## src/rtl/seg7_scan_ctrl.sv

```systemverilog
// Memory-mapped seven-segment scan controller: DATA / CTRL / DP registers, hex decode, per-digit blanking.
// Optional brightness duty in CTRL[7:4] when SEG7_DIM_EN is defined.
module seg7_scan_ctrl #(
    parameter int NUM_DIGITS = 8,
    parameter int SCAN_DIV   = 50000
) (
    input  logic                  clk,
    input  logic                  rst,
    input  logic                  seg_cs,
    input  logic                  seg_we,
    input  logic [1:0]            seg_addr,
    input  logic [31:0]           seg_wdata,
    output logic [31:0]           seg_rdata,
    output logic [NUM_DIGITS-1:0] seg_an,
    output logic [7:0]            seg_out
);

    localparam int CW = (SCAN_DIV > 1) ? $clog2(SCAN_DIV) : 1;
    localparam int IW = (NUM_DIGITS > 1) ? $clog2(NUM_DIGITS) : 1;
    localparam int DW = 4 * NUM_DIGITS;

    logic [DW-1:0]         data_q;
    logic [NUM_DIGITS-1:0] dp_q;
    logic [NUM_DIGITS-1:0] blank_q;
    logic                  en_q;
`ifdef SEG7_DIM_EN
    logic [3:0]            duty_q;
`endif
    logic [CW-1:0]         div_cnt;
    logic [IW-1:0]         idx;

    logic [31:0]           ctrl_word;
    logic [31:0]           rd_mux;
    logic                  slot_on;
    logic [NUM_DIGITS-1:0] an_next;
    logic [7:0]            seg_next;
    logic                  unused_wdata;

    assign unused_wdata = ^seg_wdata;

    function automatic logic [6:0] hex7(input logic [3:0] v);
        case (v)
            4'h0: hex7 = 7'h3F;
            4'h1: hex7 = 7'h06;
            4'h2: hex7 = 7'h5B;
            4'h3: hex7 = 7'h4F;
            4'h4: hex7 = 7'h66;
            4'h5: hex7 = 7'h6D;
            4'h6: hex7 = 7'h7D;
            4'h7: hex7 = 7'h07;
            4'h8: hex7 = 7'h7F;
            4'h9: hex7 = 7'h6F;
            4'hA: hex7 = 7'h77;
            4'hB: hex7 = 7'h7C;
            4'hC: hex7 = 7'h39;
            4'hD: hex7 = 7'h5E;
            4'hE: hex7 = 7'h79;
            default: hex7 = 7'h71;
        endcase
    endfunction

    always_comb begin
        ctrl_word = '0;
        ctrl_word[0] = en_q;
        ctrl_word[8 +: NUM_DIGITS] = blank_q;
`ifdef SEG7_DIM_EN
        ctrl_word[7:4] = duty_q;
`endif
    end

    always_comb begin
        case (seg_addr)
            2'd0:    rd_mux = 32'(data_q);
            2'd1:    rd_mux = ctrl_word;
            2'd2:    rd_mux = 32'(dp_q);
            default: rd_mux = '0;
        endcase
    end

`ifdef SEG7_DIM_EN
    // Five spare bits keep (D+1)*SCAN_DIV exact before the >>4.
    localparam int TW = CW + 5;
    logic [TW-1:0] on_limit;
    always_comb begin
        on_limit = ((TW'(duty_q) + TW'(1)) * TW'(SCAN_DIV)) >> 4;
        slot_on  = TW'(div_cnt) < on_limit;
    end
`else
    assign slot_on = 1'b1;
`endif

    always_comb begin
        an_next  = '0;
        seg_next = '0;
        if (en_q && !blank_q[idx] && slot_on) begin
            an_next[idx] = 1'b1;
            seg_next     = {dp_q[idx], hex7(data_q[{idx, 2'b00} +: 4])};
        end
    end

    always_ff @(posedge clk or negedge rst) begin
        if (!rst) begin
            data_q    <= '0;
            dp_q      <= '0;
            blank_q   <= '0;
            en_q      <= 1'b1;
`ifdef SEG7_DIM_EN
            duty_q    <= 4'hF;
`endif
            div_cnt   <= '0;
            idx       <= '0;
            seg_rdata <= '0;
            seg_an    <= '0;
            seg_out   <= '0;
        end else begin
            if (seg_cs && seg_we) begin
                case (seg_addr)
                    2'd0: data_q <= seg_wdata[DW-1:0];
                    2'd1: begin
                        en_q    <= seg_wdata[0];
                        blank_q <= seg_wdata[8 +: NUM_DIGITS];
`ifdef SEG7_DIM_EN
                        duty_q  <= seg_wdata[7:4];
`endif
                    end
                    2'd2: dp_q <= seg_wdata[NUM_DIGITS-1:0];
                    default: ;
                endcase
            end
            if (seg_cs && !seg_we)
                seg_rdata <= rd_mux;

            if (!en_q) begin
                div_cnt <= '0;
                idx     <= '0;
            end else if (div_cnt == CW'(SCAN_DIV - 1)) begin
                div_cnt <= '0;
                idx     <= (idx == IW'(NUM_DIGITS - 1)) ? '0 : idx + IW'(1);
            end else begin
                div_cnt <= div_cnt + CW'(1);
            end

            seg_an  <= an_next;
            seg_out <= seg_next;
        end
    end

endmodule

```

## config.mk

```make
export PLATFORM = asap7
export DESIGN_NAME = seg7_scan_ctrl
export DESIGN_NICKNAME = d
export VERILOG_FILES = /design/src/rtl/seg7_scan_ctrl.sv
export SDC_FILE = /design/constraint.sdc
export NUM_CORES = 1
export LEC_CHECK = 0
export ABC_CLOCK_PERIOD_IN_PS = 418
export CAP_MARGIN = 15
export CORE_UTILIZATION = 60
export CORNER = TC
export CTS_BUF_LIST = BUFx8_ASAP7_75t_R
export DETAILED_ROUTE_END_ITERATION = 12
export DONT_BUFFER_PORTS = 1
export GPL_TIMING_DRIVEN = 0
export PLACE_DENSITY = 0.86
export SETUP_SLACK_MARGIN = 2.0
export SYNTH_ARGS = -nofsm -noshare
export SYNTH_HDL_FRONTEND = slang
export SYNTH_SLANG_ARGS = --single-unit
```

## constraint.sdc

```tcl
# times in ps, capacitances in fF
create_clock -name clk -period 418 [get_ports clk]
set_input_delay 20.9 -clock clk [delete_from_list [all_inputs] [get_ports clk]]
set_output_delay 20.9 -clock clk [all_outputs]
set_load 2 [all_outputs]
```

## asap7_excerpts/config.mk

```make
# From asap7/config.mk (excerpt)
# The design's config.mk overrides what is set with ?=.
export DONT_USE_CELLS          = *x1p*_ASAP7* *xp*_ASAP7*
export DONT_USE_CELLS          += SDF* ICG*
export IO_PLACER_H             ?= M4
export IO_PLACER_V             ?= M5
export MIN_ROUTING_LAYER       ?= M2
export MIN_CLK_ROUTING_LAYER   ?= M4
export MAX_ROUTING_LAYER       ?= M7
```

## asap7_excerpts/tech.lef

```lef
# From asap7/lef/asap7_tech_1x_201209.lef (excerpt)
LAYER M1
  TYPE ROUTING ;
  DIRECTION VERTICAL ;
  PITCH 0.036 ;
  WIDTH 0.018 ;
END M1
LAYER M2
  TYPE ROUTING ;
  DIRECTION HORIZONTAL ;
  WIDTH 0.018 ;
  PITCH 0.045 0.036 ;
END M2
LAYER M3
  TYPE ROUTING ;
  DIRECTION VERTICAL ;
  PITCH 0.036 ;
  WIDTH 0.018 ;
END M3
LAYER M4
  TYPE ROUTING ;
  DIRECTION HORIZONTAL ;
  PITCH 0.048 ;
  WIDTH 0.024 ;
END M4
LAYER M5
  TYPE ROUTING ;
  DIRECTION VERTICAL ;
  PITCH 0.048 ;
  WIDTH 0.024 ;
END M5
LAYER M6
  TYPE ROUTING ;
  DIRECTION HORIZONTAL ;
  PITCH 0.064 ;
  WIDTH 0.032 ;
END M6
LAYER M7
  TYPE ROUTING ;
  DIRECTION VERTICAL ;
  PITCH 0.064 ;
  WIDTH 0.032 ;
  TYPE ROUTING ;
  DIRECTION VERTICAL ;
END M7
# From asap7/lef/asap7sc7p5t_28_R_1x_220121a.lef (excerpt)
SITE asap7sc7p5t
  CLASS CORE ;
  SIZE 0.054 BY 0.270 ;
END asap7sc7p5t
```

## asap7_excerpts/setRC.tcl

```tcl
# From asap7/setRC.tcl (excerpt)
# kohm/um and fF/um, for estimates until the routed wires are extracted.
set_layer_rc -layer M2 -resistance 4.62311E-02 -capacitance 1.84542E-01
set_layer_rc -layer M3 -resistance 3.63251E-02 -capacitance 1.53955E-01
set_layer_rc -layer M4 -resistance 2.03083E-02 -capacitance 1.89434E-01
set_layer_rc -layer M5 -resistance 1.93005E-02 -capacitance 1.71593E-01
set_layer_rc -layer M6 -resistance 1.18619E-02 -capacitance 1.76146E-01
set_layer_rc -layer M7 -resistance 1.25311E-02 -capacitance 1.47030E-01
set_wire_rc -signal -resistance 3.23151E-02 -capacitance 1.73323E-01
set_wire_rc -clock -resistance 5.13971E-02 -capacitance 1.44549E-01
```

## asap7_excerpts/cells.lib

```liberty
/* Parts of the Liberty data used for synthesis and timing (excerpt, values as in the source). It
   holds, for a selection of cell families, the type with the most total area after synthesis of run
   1. Some cells of the worst setup path after layout of run 1 are included. Delay tables are given
   for some arcs of that path. Where several tables fit an arc's edges, the slowest sets its delay;
   tables that set no delay on this path are left out. Further tables are examples, with their first
   few index points only. Units and nominal conditions, the same in each file, are given once.
   Everything else is left out. */
/* asap7/lib/NLDM/asap7sc7p5t_AO_RVT_TT_nldm_211120.lib.gz */
library (asap7sc7p5t_AO_RVT_TT_nldm_211120) {
  delay_model : table_lookup;
  capacitive_load_unit (1,ff);
  leakage_power_unit : "1pW";
  time_unit : "1ps";
  voltage_unit : "1V";
  input_threshold_pct_fall : 50;
  input_threshold_pct_rise : 50;
  nom_temperature : 25;
  nom_voltage : 0.7;
  output_threshold_pct_fall : 50;
  output_threshold_pct_rise : 50;
  slew_lower_threshold_pct_fall : 10;
  slew_lower_threshold_pct_rise : 10;
  slew_upper_threshold_pct_fall : 90;
  slew_upper_threshold_pct_rise : 90;
  operating_conditions (PVT_0P7V_25C) {
    process : 1;
    temperature : 25;
    voltage : 0.7;
  }
  cell (AO21x1_ASAP7_75t_R) {
    area : 0.08748;
    leakage_power () {
      value : 121.333;
    }
    pin (Y) {
      direction : output;
      function : "(A1 * A2) + (B)";
    }
    pin (A1) {
      direction : input;
      capacitance : 0.556025;
    }
    pin (A2) {
      direction : input;
      capacitance : 0.57002;
    }
    pin (B) {
      direction : input;
      capacitance : 0.570737;
    }
  }
}
/* asap7/lib/NLDM/asap7sc7p5t_OA_RVT_TT_nldm_211120.lib.gz */
library (asap7sc7p5t_OA_RVT_TT_nldm_211120) {
  cell (OAI22x1_ASAP7_75t_R) {
    area : 0.1458;
    leakage_power () {
      value : 175.944;
    }
    pin (Y) {
      direction : output;
      function : "(!A1 * !A2) + (!B1 * !B2)";
    }
    pin (A1) {
      direction : input;
      capacitance : 1.07027;
    }
    pin (A2) {
      direction : input;
      capacitance : 1.2082;
    }
    pin (B1) {
      direction : input;
      capacitance : 0.978748;
    }
    pin (B2) {
      direction : input;
      capacitance : 1.12179;
    }
  }
}
/* asap7/lib/NLDM/asap7sc7p5t_SEQ_RVT_TT_nldm_220123.lib */
library (asap7sc7p5t_SEQ_RVT_TT_nldm_220123) {
  power_lut_template (passive_power_template_7x1) {
    variable_1 : input_transition_time;
  }
  cell (DFFASRHQNx1_ASAP7_75t_R) {
    area : 0.37908;
    leakage_power () {
      value : 288.555;
    }
    pin (QN) {
      direction : output;
      function : "IQN";
    }
    pin (CLK) {
      direction : input;
      capacitance : 0.462899;
      internal_power () {
        when : "(!D * !RESETN * !SETN * !QN)";
        rise_power (passive_power_template_7x1) {
          index_1 ("5, 10, 20");
          values ( \
            "0.267014, 0.264108, 0.259228" \
          );
        }
      }
    }
    pin (D) {
      direction : input;
      capacitance : 0.561679;
    }
    pin (RESETN) {
      direction : input;
      capacitance : 0.73979;
    }
    pin (SETN) {
      direction : input;
      capacitance : 1.07945;
    }
    ff (IQN,IQNN) {
      clear : "!SETN";
      clocked_on : "CLK";
      next_state : "!D";
      preset : "!RESETN";
    }
  }
}
/* asap7/lib/NLDM/asap7sc7p5t_SIMPLE_RVT_TT_nldm_211120.lib.gz */
library (asap7sc7p5t_SIMPLE_RVT_TT_nldm_211120) {
  lu_table_template (delay_template_7x7_x1) {
    variable_1 : input_net_transition;
    variable_2 : total_output_net_capacitance;
  }
  cell (OR4x1_ASAP7_75t_R) {
    area : 0.10206;
    pin (Y) {
      direction : output;
      function : "(A) + (B) + (C) + (D)";
      timing () {
        related_pin : "D";
        timing_sense : positive_unate;
        timing_type : combinational;
        cell_fall (delay_template_7x7_x1) {
          index_1 ("5, 10, 20, 40, 80, 160, 320");
          index_2 ("0.72, 1.44, 2.88, 5.76, 11.52, 23.04, 46.08");
          values ( \
            "36.674, 40.7448, 47.3437, 58.3922, 78.1093, 115.792, 190.54", \
            "37.6846, 41.7428, 48.3407, 59.393, 79.099, 116.809, 191.546", \
            "39.549, 43.6281, 50.2253, 61.2706, 80.98, 118.685, 193.412", \
            "42.9612, 47.0284, 53.5922, 64.6341, 84.3385, 122.039, 196.768", \
            "47.8582, 52.0525, 58.8766, 70.0989, 89.9795, 127.712, 202.461", \
            "54.7942, 59.236, 66.3184, 77.8726, 98.0583, 136.125, 210.858", \
            "65.7483, 70.5089, 78.165, 90.1969, 110.737, 148.931, 224.166" \
          );
        }
      }
    }
    pin (A) {
      direction : input;
      capacitance : 0.596175;
    }
    pin (B) {
      direction : input;
      capacitance : 0.551855;
    }
    pin (C) {
      direction : input;
      capacitance : 0.547777;
    }
    pin (D) {
      direction : input;
      capacitance : 0.567232;
    }
  }
  cell (XOR2x2_ASAP7_75t_R) {
    area : 0.16038;
    pin (Y) {
      direction : output;
      function : "(A * !B) + (!A * B)";
      timing () {
        related_pin : "B";
        timing_sense : negative_unate;
        timing_type : combinational;
        when : "A";
        cell_rise (delay_template_7x7_x1) {
          index_1 ("5, 10, 20, 40, 80, 160, 320");
          index_2 ("1.44, 2.88, 5.76, 11.52, 23.04, 46.08, 92.16");
          values ( \
            "32.5345, 36.3248, 42.84, 54.7157, 77.7193, 123.356, 214.509", \
            "34.2749, 38.0655, 44.5554, 56.4433, 79.4343, 125.095, 216.234", \
            "37.7394, 41.5295, 48.0387, 59.902, 82.9035, 128.555, 219.702", \
            "43.6157, 47.4716, 53.9766, 65.8144, 88.7999, 134.452, 225.6", \
            "52.0016, 55.7896, 62.2897, 74.1808, 97.1982, 142.854, 233.986", \
            "63.9462, 67.7605, 74.2719, 86.1931, 109.219, 154.952, 246.014", \
            "81.2097, 85.0174, 91.5746, 103.507, 126.559, 172.199, 263.328" \
          );
        }
      }
    }
    pin (A) {
      direction : input;
      capacitance : 0.920837;
    }
    pin (B) {
      direction : input;
      capacitance : 0.972031;
    }
  }
}
```

### Word level (Yosys, flattened, before mapping)

Memory sizes are Yosys's and may differ from the RTL's.
Index checks and enable logic that the tools add are counted.

* reduce and logical (&&, ||, !) cells: 10
* equality and inequality tests: 5
* add/subtract/negate cells: 2
* shifts and indexed selects: 1
* magnitude comparators: 2
* muxes and demuxes: 14

Operators by type and width (count)
* 32-bit case mux with 3 select lines: 1
* 16-bit two-way mux: 2
* 32-bit by 6-bit variable part select with 4-bit output: 1
* 16-bit by 1-bit adder with 16-bit output, second input constant: 1
* 16-bit == test, second input constant: 1
* 8-bit two-way mux: 2
* 3-bit two-way mux: 3
* 1-bit binary-select mux with 3-bit select: 2
* 2-bit AND reduction: 3
* 1-bit logical AND: 4
* 3-bit by 4-bit < comparator with 1-bit output, second input constant: 1
* 3-bit by 1-bit adder with 3-bit output, second input constant: 1
* 1-bit demux with 3-bit select: 1
* 3-bit == test, second input constant: 1
* 3-bit by 1-bit greater-or-equal comparator with 1-bit output, second input constant: 1
* 1-bit two-way mux: 3
* 2-bit by 1-bit == test with 1-bit output, second input constant: 1
* 2-bit == test, second input constant: 1
* 1-bit zero test: 2
* 2-bit zero test: 1
* 2-bit by 1-bit != test with 1-bit output, second input constant: 1

* output and inout bits: 48
* bits of input ports: 38
* memories: 1
* word-level logic and storage cells: 44
* bits in registers: 116
* memory bits (read-only): 112

Memories
* (no name shown): depth 16, width 7, rd ports 1, clocked after memory_dff 0, wr ports 0, line 42 `case (v)`

### Logic depth before layout (Yosys ltp)

Gate-level depths: netlist of run 1.

* depth after elaboration: 5
* gate-level depth with buffers: 9
* gate-level depth less buffers: 7

### Least setup slack after synthesis of run 1

No wires, ideal clock.

* path type: register -> register
* start point: register div_cnt[0]
* end point: register div_cnt[15]
* path slack: 25.9 ps
* buffers on the path: 0
* arrival time: 373.6 ps
* period minus slack after synthesis: 392.1 ps
* stages on the path, launching flop included: 8
* required time: 399.5 ps
* setup time: 18.5 ps
* cells stage by stage: DFFASRHQNx1 OR5x1 OR4x1 OR4x1 OR3x1 OR3x1 XOR2x2 AND2x4

* longest elaborated chain between the ends: 3
* elaborated cells on any way between the ends: 4
* those cells by class: add/sub (1); eq/ne (1); mux (2)

Ends and longest elaborated chain
* from (decl): line 29 `logic [CW-1:0] div_cnt;`
* from (signal assigned): line 140 `div_cnt <= div_cnt + CW'(1);`
* 16-bit by 1-bit adder with 16-bit output / 16-bit == test (equally long branches): line 140, 136
* 16-bit two-way mux (*): line 136 `end else if (div_cnt == CW'(SCAN_DIV - 1)) begin`
* 16-bit two-way mux (*): line 133 `if (!en_q) begin`

Every way passes the cells marked *; elsewhere a longest branch is shown, timed or not.
A chain may end at the register's enable or synchronous reset.

### Final worst setup path of run 1

* start point: register div_cnt[1]
* end point: register div_cnt[15]

The elaborated chain is that of the path after synthesis.

### The excerpt's cells in the synthesized netlist of run 1

Cells by type
* DFFASRHQNx1: count 116, area of all instances 43.973 sq um
* AO21x1: count 70, area of all instances 6.124 sq um
* OAI22x1: count 35, area of all instances 5.103 sq um
* OR4x1: count 7, area of all instances 0.714 sq um
* XOR2x2: count 4, area of all instances 0.642 sq um
* other types (22): count 327, area of all instances 26.856 sq um
* total: count 559, area of all instances 83.412 sq um

### Cell delays on the worst setup path of the routed design of run 1

Extracted parasitics: loads include the wires, and delays are computed at the effective capacitance, not at the whole load.

* path type: register -> register
* clock arrival at the launching flip-flop: 63.7 ps

Arcs
* DFFASRHQNx1: pins CLK->QN, transitions rise->fall, input wire delay 0.0 ps, input slew 14.8 ps, fanout 4, load 3.47 fF, arc delay 73.2 ps, output arrival 136.9 ps
* OR5x1: pins E->Y, transitions fall->fall, input wire delay 0.1 ps, input slew 42.8 ps, fanout 4, load 3.06 fF, arc delay 64.4 ps, output arrival 201.4 ps
* OR4x1: pins D->Y, transitions fall->fall, input wire delay 0.4 ps, input slew 33.7 ps, fanout 5, load 3.69 fF, arc delay 55.4 ps, output arrival 257.2 ps
* OR4x1: pins D->Y, transitions fall->fall, input wire delay 0.3 ps, input slew 35.8 ps, fanout 4, load 3.58 fF, arc delay 55.4 ps, output arrival 312.9 ps
* OR3x1: pins C->Y, transitions fall->fall, input wire delay 0.2 ps, input slew 34.8 ps, fanout 4, load 3.44 fF, arc delay 45.4 ps, output arrival 358.5 ps
* OR3x1: pins C->Y, transitions fall->fall, input wire delay 0.1 ps, input slew 31.2 ps, fanout 2, load 1.71 fF, arc delay 37.9 ps, output arrival 396.5 ps
* XOR2x2: pins B->Y, transitions fall->rise, input wire delay 0.1 ps, input slew 19.5 ps, fanout 1, load 1.02 fF, arc delay 36.4 ps, output arrival 433.1 ps
* AND2x4: pins B->Y, transitions rise->rise, input wire delay 0.1 ps, input slew 10.8 ps, fanout 1, load 0.59 fF, arc delay 17.6 ps, output arrival 450.7 ps

* arrival time: 450.8 ps
* required time: 462.5 ps
* path slack: 11.7 ps

==> results of run 1 <==
[power breakdown]
part / switching [uW] / leakage, uW / internal, uW
clock network: 129 / 0.00530 / 162
registers: 48.5 / 0.0186 / 307
logic: 115 / 0.0431 / 121
[path summary, 6_finish.rpt]
path,from,end,slack [ps],depth (start not counted)
setup / recovery,div_cnt[1],div_cnt[15],12,7
hold / removal,rst,seg_rdata[26],-3,3
setup reg to reg,div_cnt[1],div_cnt[15],12,7
hold reg to reg,seg_rdata[1],seg_rdata[1],57,1
max in group asynchronous,rst,data_q[17],328,4
min in group clk,seg_addr[1],seg_rdata[4],2,3
[layout by cell type, fill, tap and decap left out, types with 7 or more instances in the layout]
cell type,synthesis,final
AND2x2,43,43
OAI22x1,35,35
OR3x1,20,20
OA211x2,17,17
BUFx8,0,20
NOR2x1,46,46
BUFx2,30,144
AND3x1,24,24
NAND2x1,28,28
TIEHIx1,1,116
OR4x1,7,7
DFFASRHQNx1,116,116
OA21x2,7,7
INVx1,74,77
INVx3,0,7
AO21x1,70,70
[state kept, by name (all words and copies together) (netlist names)]
signal     count
idx            3
dp_q           8
seg_an         8
en_q           1
div_cnt       16
blank_q        8
data_q        32
seg_out        8
seg_rdata     32
[synth_stat cells, drive strengths merged (2+ instances only)]
library cell and number:
AND2 44, AND3 24, AND4 6, AO21 70, AOI21 5, AOI211 3, BUF 30, DFFASRHQN 116
INV 74, NAND2 28, NOR2 46, NOR3 2, OA21 7, OA211 17, OAI21 6, OAI22 35
OR2 6, OR3 20, OR4 7, OR5 2, XNOR2 3, XOR2 4
[cells by family (layout without fill, tap and decap cells)]
family / after synthesis / after routing / share of synthesized area
and+or+nand+nor: 185 / 185 / 0.199
AOI/OAI and AO/OA: 145 / 145 / 0.193
DFF: 116 / 116 / 0.527
buffers and inverters: 104 / 253 / 0.0650
xor gates and xnor gates: 7 / 7 / 0.0135
adders and majority gates: 1 / 1 / 0.00157
other: 1 / 116 / 0.000524
[routing by layer]
layer,track usage,vias up
M4,0.0377,79
M7,0,-
M6,0,0
M2,0.257,3331
M5,0.0387,2
M3,0.260,566
M1,-,2252
[repair_timing]
action	CTS	global route
endpoints found under the setup margin	1	1
hold endpoints to repair	174	0
pin swaps	0	1
setup buffers	1	1
hold buffers	115	0
[cell type report]
class / instances / area [um^2] / share of cell area
repair buffers: 117 / 8.66 / 0.0835
well taps: 86 / 2.51 / 0.0242
multi-input cells: 338 / 34.0 / 0.327
clock inverters: 13 / 0.816 / 0.00787
clock buffers: 19 / 3.32 / 0.0320
flip-flops and latches: 116 / 44.0 / 0.424
inverters: 74 / 3.24 / 0.0312
plain buffers: 30 / 2.19 / 0.0211
tie cells: 116 / 5.07 / 0.0489
[tightest hold or removal path, delay by kind of cell]
kind                   cells  cell delay [ps]
buffers and inverters      3               67
[metrics by stage]
step	instance area (um^2)	setup WS, ps	cells	hold WS [ps]
2_1_floorplan	88.4	25.9	674	-5.77
3_3_place_gp	91.0	13.6	760	2.89
3_5_place_dp	91.0	7.17	760	2.00
4_1_cts	104	5.87	908	0.104
5_1_grt	104	2.12	909	1.03
6_report	104	11.7	909	-3.39
==> flow_summary.toml, run 1 <==
[floorplanning]
die_h_um = 13.8
start_util = 0.613
core-area_um2 = 136
core.rowCount = 43
die_area_um2 = 190
fp.dieW_um = 13.8
io_pins = 86

[setup_path]
cp-end-kind = "flop"
critPathMaxStageDelay_ps = 73
crit_arrival_ps = 451
critPathSlowestCell = "DFFASRHQNx1"
start_kind = "flop"
cp_max_fo = 5
crit_buf_inv = 0
crit_required_ps = 463
cp_cell_sequence = "OR5x1 -> OR4x1 -> OR4x1 -> OR3x1 -> OR3x1 -> XOR2x2 -> AND2x4"
crit_type = "flop to flop"
critical_path.top_delay_family = "simple AND/OR/NAND/NOR gates"

[grt]
track_usage = 0.121
first_global_vias = 5939
grt_pass1_wl_mm = 2.96
grt_max_degree = 100
overflow = 0

[outcome]
status = "finished, violations left"
violations = "hold timing"

[synthesis]
synth_ff_type = "DFFASRHQNx1"
yosysTopAreaCell = "DFFASRHQNx1"
synth-seq-area-share = 0.527
async_flop_share = 1.00
netlist_instances = 559
synth_top_cell_area_share = 0.527
yosysWarnings = 1
synth_area_leaders = "DFFASRHQNx1 53%, AO21x1 7.3%, OAI22x1 6.1%"
syn_area_um2 = 83.4
synthDistinctLibCells = 27
ys_ff_latch = 116
syn_avg_cell_area_um2 = 0.149

[layout]
nFillCells = 617
final_nets = 848
insertedDiodeCount = 0
synthToLayoutAreaGrowth_pct = 24.4
post-route-util = 0.763
drive_gt1_frac = 0.313

[clocking]
cts_tree = "done"
clkTransAtPathRegs_ps = 15
clock-sinks = 116
cts_root_buffer = "BUFx8"
ctsHtreeMaxLevel = 4
ctsLongestPathBuffers = 2
insertion_delay_ps = 64
cts_buffers = 17

[sta]
worstMarginPinSlew_ps = 209
skew_ps = 4.96
min_period_ps = 406
setup_tns_ps = 0
rsz0062_at_grt = "false"
holdWs_ps = -3.39
max-slew-margin-rel = 0.346
setup_viol = 0
fmax_ghz = 2.46
slew_viol_final = 0
fin_crit_sh = 0.972
finalHoldViolCount = 3

[run]
cap_violations = 0

[route]
wirelength_mm = 1.84
firstDrtPassIters = 4
drtAntennaViolNets = 0
dr_wl_m3_um = 967
wire_per_inst_um = 2.02
wl_m2_um = 568
drt_iter0_markers = 200
wl_m4_um = 227
vias = 6230
drc = 0
vias_per_cell = 6.85

[hold_path]
hp-class = "input pin to asynchronous set/reset pin"

[placement]
dp.final_hpwl_mm = 1.27
gp_congestion = 0.576
numPortBuffers = 0

[pwr]
ir_worst_vdd_mv = 3.96
power_uw = 882
p_per_area_nw_per_um2 = 8500
p_leak_uw = 0.0669
Note: power is estimated with default switching activity, not from simulation.
==> inputs of run 2 (changes only) <==
Settings changed: CELL_PAD_IN_SITES_DETAIL_PLACEMENT from default to 1, CELL_PAD_IN_SITES_GLOBAL_PLACEMENT from default to 2, CORE_UTILIZATION 60 to 44, GPL_TIMING_DRIVEN 0 to default, PLACE_DENSITY 0.86 to 0.91, TNS_END_PERCENT from default to 100.
==> run 2 against run 1 <==
Compared with the run above:
- the run now ends clean
- via count down 4.5%
- clock power about the same
- core utilization down 21 points
- worst setup slack better by 11 ps
- register-to-register slack improved by 11 ps
- wire length is 2.9% higher
- count of clock-buffer cells in the layout is the same
- largest cell class unchanged
==> flow_summary.toml, run 2 (synthesized netlist as in run 1, its figures left out) <==
[floorplanning]
fp.dieW_um = 15.8
core-area_um2 = 185
die_h_um = 15.8
io_pins = 86
core.rowCount = 50
start_util = 0.450
die_area_um2 = 249

[setup_path]
start_kind = "flop"
cp_max_fo = 5
critical_path.top_delay_family = "simple AND/OR/NAND/NOR gates"
reg2reg_from = "div_cnt[1]"
cp_cell_sequence = "OR5x1 -> OR4x1 -> OR4x1 -> OR3x1 -> OR3x1 -> XOR2x2 -> AND2x4"
crit_buf_inv = 0
rr_endpoint = "div_cnt[15]"
reg2regPathDepth = 7
crit_arrival_ps = 438
cp-end-kind = "flop"
critPathMaxStageDelay_ps = 74
reg2reg_slack_ps = 23
crit_required_ps = 462
critPathSlowestCell = "DFFASRHQNx1"
crit_type = "flop to flop"

[layout]
final_nets = 827
final_area_um2 = 103
synthToLayoutAreaGrowth_pct = 23.2
insertedDiodeCount = 0
final_common_cell = "BUFx2"
drive_gt1_frac = 0.296
reg_top3 = "data_q: 32 flops, seg_rdata: 32 flops, div_cnt: 16 flops"
final_cell_mix = "117 x BUFx2, 116 x DFFASRHQNx1, 116 x TIEHIx1"

[clocking]
clkTransAtPathRegs_ps = 14
ctsLongestPathBuffers = 2
cts_buffers = 17
ctsHtreeMaxLevel = 4
cts_root_buffer = "BUFx8"
cts_tree = "done"
clock-sinks = 116
insertion_delay_ps = 62

[route]
vias_per_cell = 6.60
vias = 5952
drtAntennaViolNets = 0
firstDrtPassIters = 4
drc = 0
wire_per_inst_um = 2.10
drt_iter0_markers = 199
wirelength_mm = 1.89

[sta]
fmax_ghz = 2.53
holdWs_ps = 2.82
skew_ps = 4.22
max-slew-margin-rel = 0.135
slew_viol_final = 0
setup_viol = 0
min_period_ps = 395
finalHoldViolCount = 0
fin_crit_sh = 0.945
setup_tns_ps = 0
worstMarginPinSlew_ps = 277
rsz0062_at_grt = "false"

[grt]
grt_pass1_wl_mm = 3.00
first_global_vias = 5989
overflow = 0
grt_max_degree = 106
track_usage = 0.0953

[hold_path]
min_to = "en_q"
hold_path_startpoint = "seg_wdata[0]"
hp-class = "input pin to flop"
whs_path_depth = 3

[run]
cap_violations = 0

[pwr]
power_uw = 881
p_leak_uw = 0.0652
ir_worst_vdd_mv = 2.63
p_per_area_nw_per_um2 = 8570

[placement]
gp_congestion = 0.571
placed_cell_area_um2 = 89.9
numPortBuffers = 0
dp.final_hpwl_mm = 1.26

[outcome]
status = "finished clean"
-- run 2: what timing repair did --
action / CTS / global route
endpoints found under the hold margin: 181 / 4
hold buffers: 114 / 4
setup buffers: 0 / 0
-- run 2: routing by layer --
metal  wire length, um  global-route usage  up-vias  share of wire
M1                   -                   -     2210              -
M2                 682               0.202     3381           0.36
M3                1020               0.206      287           0.54
M4                 126              0.0246       74          0.067
M5                  64              0.0306        0          0.034
M6                   0                   0        0              0
M7                   0                   0        -              0
-- run 2: worst max-delay path by stage --
| stage | cells after the start | endpoint | startpoint | slack, ps |
|---|---|---|---|---|
| 3_3_place_gp | 7 | div_cnt[15] | div_cnt[1] | 35 |
| 4_1_cts | 7 | div_cnt[15] | div_cnt[1] | 23 |
| 6_report | 7 | div_cnt[15] | div_cnt[1] | 23 |
| 2_1_floorplan | 7 | div_cnt[15] | div_cnt[0] | 26 |
| 3_5_place_dp | 7 | div_cnt[15] | div_cnt[1] | 28 |
| 5_1_grt | 7 | div_cnt[15] | div_cnt[1] | 17 |
-- run 2: report_power, final --
group          internal, uW  total (uW)  switching [uW]
Combinational           118         233             114
Sequential              307         355            47.7
Clock                   162         293             131
-- run 2: per-stage QoR --
step | util | cells | setup WS, ps
2_1_floorplan | - | 674 | 25.9
3_3_place_gp | 0.486 | 752 | 35.2
3_5_place_dp | 0.486 | 752 | 28.2
4_1_cts | 0.553 | 898 | 23.3
5_1_grt | 0.555 | 902 | 16.9
6_report | 0.555 | 902 | 23.0
-- run 2: area by class of cell --
class                           count  area, um^2
Clock buffer                       19        3.32
Tap cell                          100        2.92
Timing Repair Buffer              126        9.46
Tie cell                          116        5.07
Multi-Input combinational cell    338        34.0
Inverter                           74        3.24
Sequential cell                   116        44.0
Clock inverter                     13       0.816
Fill cell                        1287        82.4
-- run 2: worst register-to-register path, stage by stage (launching register included) --
cell         delay (ps)
DFFASRHQNx1          74
OR5x1                57
OR4x1                54
OR4x1                55
OR3x1                45
OR3x1                38
XOR2x2               37
AND2x4               18
==> inputs of run 3 (changes only) <==
Settings changed: CAP_MARGIN 15 to 20, PLACE_DENSITY 0.91 to default, PLACE_DENSITY_LB_ADDON from default to 0.1.
==> run 3 against run 2 <==
Compared with the run above:
- the flow now finishes with violations (hold timing)
- critical path type unchanged
- cell area up 0.11%
- die area is the same
- critical endpoint unchanged
- non-clock buffer count shrank 3
- fmax decreased by 0.11%
- highest routed layer unchanged
- via count rose by 0.35%
- critical path depth stayed put
==> flow_summary.toml, run 3 (synthesized netlist as in run 1, its figures left out) <==
[setup_path]
cp-end-kind = "flop"
critPathSlowestCell = "DFFASRHQNx1"
critPathMaxStageDelay_ps = 73
cp_max_fo = 5
crit_type = "flop to flop"
crit_required_ps = 463
start_kind = "flop"
crit_arrival_ps = 440
cp_cell_sequence = "OR5x1 -> OR4x1 -> OR4x1 -> OR3x1 -> OR3x1 -> XOR2x2 -> AND2x4"

[pwr]
ir_worst_vdd_mv = 3.05
p_per_area_nw_per_um2 = 8700
p_leak_uw = 0.0655

[sta]
setup_viol = 0
rsz0062_at_grt = "false"
finalHoldViolCount = 5
worstMarginPinSlew_ps = 215
min_period_ps = 395
holdWs_ps = -2.87
fmax_ghz = 2.53
fin_crit_sh = 0.946
max-slew-margin-rel = 0.328
slew_viol_final = 0
skew_ps = 6.45
setup_tns_ps = 0

[route]
vias_per_cell = 6.64
drtAntennaViolNets = 0
vias = 5973
drt_iter0_markers = 199
firstDrtPassIters = 4
drc = 0
wire_per_inst_um = 2.08
wirelength_mm = 1.87

[floorplanning]
die_area_um2 = 249
core.rowCount = 50
die_h_um = 15.8
start_util = 0.450
core-area_um2 = 185
fp.dieW_um = 15.8
io_pins = 86

[layout]
insertedDiodeCount = 0
final_cell_mix = "116 x DFFASRHQNx1, 116 x TIEHIx1, 116 x BUFx2"
nFillCells = 1323
multi_input_area_um2 = 34.0
reg_top3 = "data_q: 32 flops, seg_rdata: 32 flops, div_cnt: 16 flops"
synthToLayoutAreaGrowth_pct = 23.4
drive_gt1_frac = 0.294
final_nets = 824
register_area_um2 = 44.0

[clocking]
insertion_delay_ps = 65
ctsHtreeMaxLevel = 4
clock-sinks = 116
ctsLongestPathBuffers = 2
cts_buffers = 17
cts_root_buffer = "BUFx8"
clkTransAtPathRegs_ps = 15
cts_tree = "done"

[hold_path]
hp-class = "input pin to asynchronous set/reset pin"

[grt]
busiest_layer = "M2"
first_global_vias = 5852
grtUsagem2 = 0.213
track_usage = 0.0944
overflow = 0
grt_max_degree = 103
grt_pass1_wl_mm = 2.96
m3_usage = 0.196
grt_use_m4 = 0.0267

[outcome]
status = "finished, violations left"
violations = "hold timing"

[placement]
gp_congestion = 0.540
numPortBuffers = 0
dp.final_hpwl_mm = 1.23

[run]
cap_violations = 0
==> run 3: changes by cell type in the layout (fill, tap and decap cells not counted), sizes merged <==
cell,delta
BUF,-1
INV,-2
==> run 3: repair_timing <==
| action | in CTS | in global routing |
|---|---|---|
| setup buffers | 0 | 0 |
| hold buffers | 115 | 2 |
| endpoints found under the hold margin | 181 | 2 |
==> run 3: worst paths after layout <==
check | startpoint | endpoint | slack [ps] | cells past startpoint
max reg2reg | div_cnt[1] | div_cnt[15] | 23 | 7
max | div_cnt[1] | div_cnt[15] | 23 | 7
max in group asynchronous | rst | en_q | 325 | 3
min reg2reg | seg_rdata[13] | seg_rdata[13] | 56 | 1
min | rst | seg_out[6] | -3 | 3
min in group clk | seg_wdata[0] | en_q | 2 | 3
==> run 3: stage by stage <==
stage	cells	instance area [um^2]	total power (uW)	utilization	worst slack, ps
CTS	897	103	897	0.555	24.3
detailed placement	750	89.9	548	0.485	29.2
finish	899	103	895	0.556	22.6
floorplan	674	88.4	525	-	25.9
global placement	750	89.9	545	0.485	34.5
global route	899	103	924	0.556	14.5
==> run 3: critical path, delay by kind of cell (launching register included) <==
family	cells	cell delay [ps]
xor+xnor	1	37
flops	1	73
simple gates	6	265
==> run 3: where the power goes <==
part | total [uW] | internal, uW | switching (uW)
logic | 232 | 118 | 114
registers | 354 | 307 | 47.0
clock network | 309 | 177 | 132
total | 895 | 602 | 293
==> run 3: final cells by class <==
class,count,share of cell area
multi-input cells,338,0.330
clock buffers,21,0.0357
flip-flops and latches,116,0.427
clock inverters,11,0.00694
tie cells,116,0.0493
repair buffers,123,0.0907
well taps,100,0.0283
inverters,74,0.0315
==> run 3: routing by layer <==
layer / vias to the layer above / wire (um)
M1: 2204 / -
M2: 3413 / 710
M3: 281 / 958
M4: 75 / 138
M5: 0 / 61
M6: 0 / 0
M7: - / 0
